`config.mk`:
```
export PLATFORM = asap7
export DESIGN_NAME = discrete_channel_mixer
export DESIGN_NICKNAME = d
export VERILOG_FILES = /design/src/rtl/discrete_mix_pkg.sv /design/src/rtl/discrete_mix_saturator.sv /design/src/rtl/discrete_channel_mixer.sv
export SDC_FILE = /design/constraint.sdc
export NUM_CORES = 1
export LEC_CHECK = 0
export BUFFER_PORTS_ARGS = -buffer_cell BUFx4_ASAP7_75t_R
export CAP_MARGIN = 20
export CORE_ASPECT_RATIO = 0.6
export CORE_UTILIZATION = 25
export CORNER = WC
export CTS_CLUSTER_DIAMETER = 25
export CTS_CLUSTER_SIZE = 24
export DETAILED_ROUTE_END_ITERATION = 10
export SYNTH_ARGS = -nofsm -noshare
export SYNTH_HDL_FRONTEND = slang
export SYNTH_SLANG_ARGS = --single-unit
```
`constraint.sdc`:
```
# times in ps, capacitances in fF
create_clock -name clk -period 4010 [get_ports clk]
set_clock_uncertainty 10 [all_clocks]
set_input_delay 401 -clock clk [delete_from_list [all_inputs] [get_ports clk]]
set_output_delay 401 -clock clk [all_outputs]
set_load 3 [all_outputs]
```
`src/rtl/discrete_mix_pkg.sv`:
```
// discrete_mix_pkg
//   Shared types, widths and helpers for the discrete channel mixer.
//   - mix_state_e : mixer FSM state encoding
//   - GAIN_*      : Q1.8 unsigned gain format (256 == unity)
//   - ACC_W       : width of the signed MAC accumulator
//   - SAMPLE_W    : width of signed audio samples
//   - sat16()     : clamp an accumulator-width value to the signed sample range
package discrete_mix_pkg;

    localparam int unsigned GAIN_W     = 9;
    localparam int unsigned GAIN_UNITY = 256;
    localparam int unsigned GAIN_SHIFT = $clog2(GAIN_UNITY);
    localparam int unsigned ACC_W      = 28;
    localparam int unsigned SAMPLE_W   = 16;

    typedef enum logic [1:0] {
        ST_IDLE  = 2'd0,
        ST_ACCUM = 2'd1,
        ST_DONE  = 2'd2
    } mix_state_e;

    localparam logic signed [ACC_W-1:0] SAT_MAX = ACC_W'(32767);
    // Bitwise complement of +32767 in two's complement is -32768.
    localparam logic signed [ACC_W-1:0] SAT_MIN = ~SAT_MAX;

    function automatic logic signed [SAMPLE_W-1:0] sat16(input logic signed [ACC_W-1:0] v);
        logic signed [SAMPLE_W-1:0] r;
        if (v > SAT_MAX) begin
            r = 16'sh7FFF;
        end else if (v < SAT_MIN) begin
            r = 16'sh8000;
        end else begin
            r = v[SAMPLE_W-1:0];
        end
        return r;
    endfunction

endpackage

```
`src/rtl/discrete_mix_saturator.sv`:
```
// discrete_mix_saturator
//   Converts the mixer accumulator back to a sample: arithmetic right shift by
//   the gain fraction width (floor, no rounding), then clamp to 16-bit signed.
//   Ports:
//     acc_in  : signed accumulator value (ACC_W bits)
//     sat_out : signed saturated sample (SAMPLE_W bits), combinational
module discrete_mix_saturator
    import discrete_mix_pkg::*;
(
    input  logic signed [ACC_W-1:0]    acc_in,
    output logic signed [SAMPLE_W-1:0] sat_out
);

    logic signed [ACC_W-1:0] shifted;

    always_comb begin
        shifted = acc_in >>> GAIN_SHIFT;
        sat_out = sat16(shifted);
    end

endmodule

```
`src/rtl/discrete_channel_mixer.sv`:
```
// discrete_channel_mixer
//   Sequential gain-weighted mixer. A strobe on audio_clk_en snapshots all
//   channel samples and gains, then one channel per cycle is multiplied and
//   accumulated. After the last channel the accumulator is shifted, clamped
//   and registered on out with a one-cycle out_valid pulse.
//   Ports:
//     clk          : system clock
//     I_RSTn       : asynchronous active-low reset
//     audio_clk_en : sample strobe, starts a mix pass when idle
//     in           : NUM_CH packed signed 16-bit samples, channel k at [16k+15:16k]
//     gain         : NUM_CH packed unsigned Q1.8 gains, channel k at [9k+8:9k]
//     out          : registered signed mixed sample, holds between passes
//     out_valid    : one-cycle pulse when out updates
//     busy         : high whenever a pass is in progress (state not IDLE)
//     overrun      : sticky, set by a strobe arriving while busy; reset only
module discrete_channel_mixer
    import discrete_mix_pkg::*;
#(
    parameter int unsigned NUM_CH = 4
) (
    input  logic                         clk,
    input  logic                         I_RSTn,
    input  logic                         audio_clk_en,
    input  logic [NUM_CH*SAMPLE_W-1:0]   in,
    input  logic [NUM_CH*GAIN_W-1:0]     gain,
    output logic signed [SAMPLE_W-1:0]   out,
    output logic                         out_valid,
    output logic                         busy,
    output logic                         overrun
);

    localparam int unsigned IDX_W  = (NUM_CH > 1) ? $clog2(NUM_CH) : 1;
    localparam int unsigned PROD_W = SAMPLE_W + GAIN_W + 1;

    mix_state_e                  state_q, state_d;
    logic [IDX_W-1:0]            idx_q, idx_d;
    logic signed [ACC_W-1:0]     acc_q, acc_d;
    logic signed [SAMPLE_W-1:0]  snap_in_q   [NUM_CH];
    logic signed [SAMPLE_W-1:0]  snap_in_d   [NUM_CH];
    logic [GAIN_W-1:0]           snap_gain_q [NUM_CH];
    logic [GAIN_W-1:0]           snap_gain_d [NUM_CH];
    logic signed [SAMPLE_W-1:0]  out_q, out_d;
    logic                        out_valid_q, out_valid_d;
    logic                        overrun_q, overrun_d;

    logic signed [PROD_W-1:0]    prod;
    logic signed [SAMPLE_W-1:0]  sat_out;
    logic                        busy_w;

    discrete_mix_saturator u_sat (
        .acc_in  (acc_q),
        .sat_out (sat_out)
    );

    assign busy_w = (state_q != ST_IDLE);

    always_comb begin
        state_d     = state_q;
        idx_d       = idx_q;
        acc_d       = acc_q;
        snap_in_d   = snap_in_q;
        snap_gain_d = snap_gain_q;
        out_d       = out_q;
        out_valid_d = 1'b0;
        // Any strobe seen while busy (ACCUM or DONE) is dropped but flagged.
        overrun_d   = overrun_q | (audio_clk_en & busy_w);

        // Signed sample times zero-extended unsigned gain, both widened first
        // so the multiply is evaluated at full product width.
        prod = PROD_W'(snap_in_q[idx_q]) * PROD_W'($signed({1'b0, snap_gain_q[idx_q]}));

        unique case (state_q)
            ST_IDLE: begin
                if (audio_clk_en) begin
                    for (int unsigned k = 0; k < NUM_CH; k++) begin
                        snap_in_d[k]   = in[k*SAMPLE_W +: SAMPLE_W];
                        snap_gain_d[k] = gain[k*GAIN_W +: GAIN_W];
                    end
                    acc_d   = '0;
                    idx_d   = '0;
                    state_d = ST_ACCUM;
                end
            end
            ST_ACCUM: begin
                acc_d = acc_q + ACC_W'(prod);
                if (idx_q == IDX_W'(NUM_CH - 1)) begin
                    state_d = ST_DONE;
                end else begin
                    idx_d = idx_q + IDX_W'(1);
                end
            end
            ST_DONE: begin
                out_d       = sat_out;
                out_valid_d = 1'b1;
                state_d     = ST_IDLE;
            end
            default: begin
                state_d = ST_IDLE;
            end
        endcase
    end

    always_ff @(posedge clk or negedge I_RSTn) begin
        if (!I_RSTn) begin
            state_q     <= ST_IDLE;
            idx_q       <= '0;
            acc_q       <= '0;
            out_q       <= '0;
            out_valid_q <= 1'b0;
            overrun_q   <= 1'b0;
            for (int unsigned k = 0; k < NUM_CH; k++) begin
                snap_in_q[k]   <= '0;
                snap_gain_q[k] <= '0;
            end
        end else begin
            state_q     <= state_d;
            idx_q       <= idx_d;
            acc_q       <= acc_d;
            out_q       <= out_d;
            out_valid_q <= out_valid_d;
            overrun_q   <= overrun_d;
            snap_in_q   <= snap_in_d;
            snap_gain_q <= snap_gain_d;
        end
    end

    assign out       = out_q;
    assign out_valid = out_valid_q;
    assign busy      = busy_w;
    assign overrun   = overrun_q;

endmodule

```
==> impl_metrics.ini <==
[job]
maxCapViolCount = 0

[timing]
final_hold_viol_count = 0
min_period_over_period = 0.415
rsz0062_at_grt = no
tns_ps = 0
fmax_ghz = 0.600
setup_violations = 0
min_period_ps = 1666
slew_headroom = 0.170
worst_pin_slew_ps = 266
slew_viol_final = 0

[synth]
syn-instance-count = 1442
mappedNetlistArea_um2 = 191
ys_warn_count = 1
synthTopCellsByCount = INVx1, AO21x1, AND2x2
synthArstFlopShare = 1.00
yosysSeqAreaShare = 0.297
yosysTopAreaCell = DFFASRHQNx1
syn_avg_cell_area_um2 = 0.133
synth.area.top_cells = DFFASRHQNx1, FAx1, AO21x1
ys_ff_latch = 150
synth.distinct_cells = 40
yosys_most_used_dff = DFFASRHQNx1
synth_most_common_cell = INVx1
yosysTopAreaCellShare = 0.297

[worst_setup_path]
rr_worst_depth = 20
crit_path_end_kind = register
cp_max_fo = 75
criticalPathCategory = reg -> reg
critPathArrivalTime_ps = 1735
critPathRequiredTime_ps = 4079
start_kind = register

[placed_design]
dp_hpwl_mm = 3.64
portBuffers = 121
gp_congestion = 0.576

[global_route]
grt_max_degree = 82
track_usage = 0.0620
grt_pass1_vias = 12400
grt-ovfl-total = 0
grt_pass1_wl_mm = 6.96

[route]
wl_mm = 4.49
vias = 13300
top_layer = M6
drtIter0Drc = 327
wl_m3_mm = 1.99
post-route-drc-count = 0
m4_length_um = 508
vias_per_cell = 7.14
wire_per_inst_um = 2.41
wl_m2_mm = 1.88
drtPass1Iterations = 4
drtAntennaViolNets = 0

[clock_tree]
cts_buffer_depth = 2
cts_resized = 0
postCtsSetupBuffers = 0
numCtsBuffers = 17
clockRootBuffer = BUFx8
clk_pin_slew_worst_paths_ps = 20
clock_latency_ps = 123
cts-htree-levels = 4
postCtsHoldBufs = 0
cts_sinks = 150
cts_tree = built

[worst_hold_path]
min_path_type = reg -> reg
holdPathStages = 1

[finish]
fillers = 3384
antenna_cells = 0
drive_above_1_share = 0.337
area_delta_synth_final_pct = 13.9
nets = 1893

[floorplanning]
die_y_um = 23.4
fp.dieW_um = 37.7
die_area_um2 = 884
std_cell_rows = 79
pin_count = 122
start_util = 0.252
core_um2 = 760

[run_status]
status = finished clean
-- cell families (layout without fill, tap and decap cells) --
group                    count (synthesis)  count (layout)  synth area share
AND/OR/NAND/NOR                        441             441             0.205
AO/OA/AOI/OAI                          303             303             0.171
buffers and inverters                  285             361            0.0802
adder cells (fa/ha/maj)                168             168             0.167
flip-flops                             150             150             0.297
XOR/XNOR                                94              94            0.0790
other                                    1             150          0.000229
-- routing by layer --
layer / vias to the layer above / global-route usage
M7: - / 0
M6: 0 / 0
M5: 3 / 0.0138
M4: 120 / 0.0231
M3: 871 / 0.108
M2: 7767 / 0.161
M1: 4564 / -
-- cells in the final DEF, fill, tap and decap left out, types with 3 or more instances in the layout --
cell type	instances
AND2x2	151
AND3x1	28
AND4x1	5
AO211x2	11
AO21x1	158
AO22x1	4
AO32x1	5
AOI211x1	5
BUFx16f	16
BUFx2	12
BUFx4	120
BUFx6f	3
BUFx8	3
DFFASRHQNx1	150
FAx1	136
INVx1	192
INVx5	3
INVx6	3
MAJx2	32
NAND2x1	103
NAND3x1	3
NOR2x1	83
OA211x2	32
OA21x2	36
OAI21x1	23
OAI22x1	20
OR2x2	33
OR3x1	24
OR4x1	5
TIEHIx1	150
XNOR2x1	3
XNOR2x2	49
XOR2x2	42
-- stage by stage --
step | hold slack (ps) | instances | utilization | area, um2 | setup slack (ps)
finish | 71.8 | 1865 | 0.287 | 218 | 2344
global route | 75.5 | 1865 | 0.287 | 218 | 2264
CTS | 72.6 | 1865 | 0.287 | 218 | 2349
detailed placement | 72.7 | 1833 | 0.277 | 210 | 2354
global placement | 72.6 | 1833 | 0.277 | 210 | 2371
floorplan | 69.1 | 1591 | - | 198 | 2391
-- registers in the layout, summed over array words and instances, names as in the netlist --
name         cells
acc_q           28
idx_q            2
out             16
out_valid        1
overrun          1
snap_gain_q     36
snap_in_q       64
state_q          2
-- path summary, 6_finish.rpt --
path	start	endpoint	slack, ps
max reg2reg	idx_q[0]	acc_q[20]	2344
min in group asynchronous	I_RSTn	snap_in_q[26]	296
max	idx_q[0]	acc_q[20]	2344
max in group asynchronous	I_RSTn	snap_gain_q[3]	3462
min	out[7]	out[7]	72
min reg2reg	out[7]	out[7]	72
-- cell type report --
| class | instances | area, um2 | share of cell area |
|---|---|---|---|
| well taps | 198 | 5.77 | 0.0265 |
| clock buffers | 22 | 6.14 | 0.0282 |
| clock inverters | 10 | 1.44 | 0.00662 |
| multi-input cells | 1006 | 119 | 0.546 |
| inverters | 193 | 8.46 | 0.0388 |
| repair buffers | 136 | 13.7 | 0.0628 |
| tie cells | 150 | 6.56 | 0.0301 |
| flip-flops and latches | 150 | 56.9 | 0.261 |
-- worst max-delay path, stage by stage (launching register included) --
cell and delay (ps):
DFFASRHQNx1 181, BUFx6f 105, NAND2x1 27, OA211x2 62, AO21x1 77, AND2x2 58, FAx1 63, INVx1 30
FAx1 84, INVx1 27, FAx1 100, FAx1 124, FAx1 181, XOR2x2 85, NAND2x1 17, OR3x1 55
OR4x1 72, AO21x1 50, OA21x2 55, OR5x1 82, NAND3x1 23
Power is not shown: default switching activity piles up to over one toggle a cycle in this logic, so the estimate is an artifact.
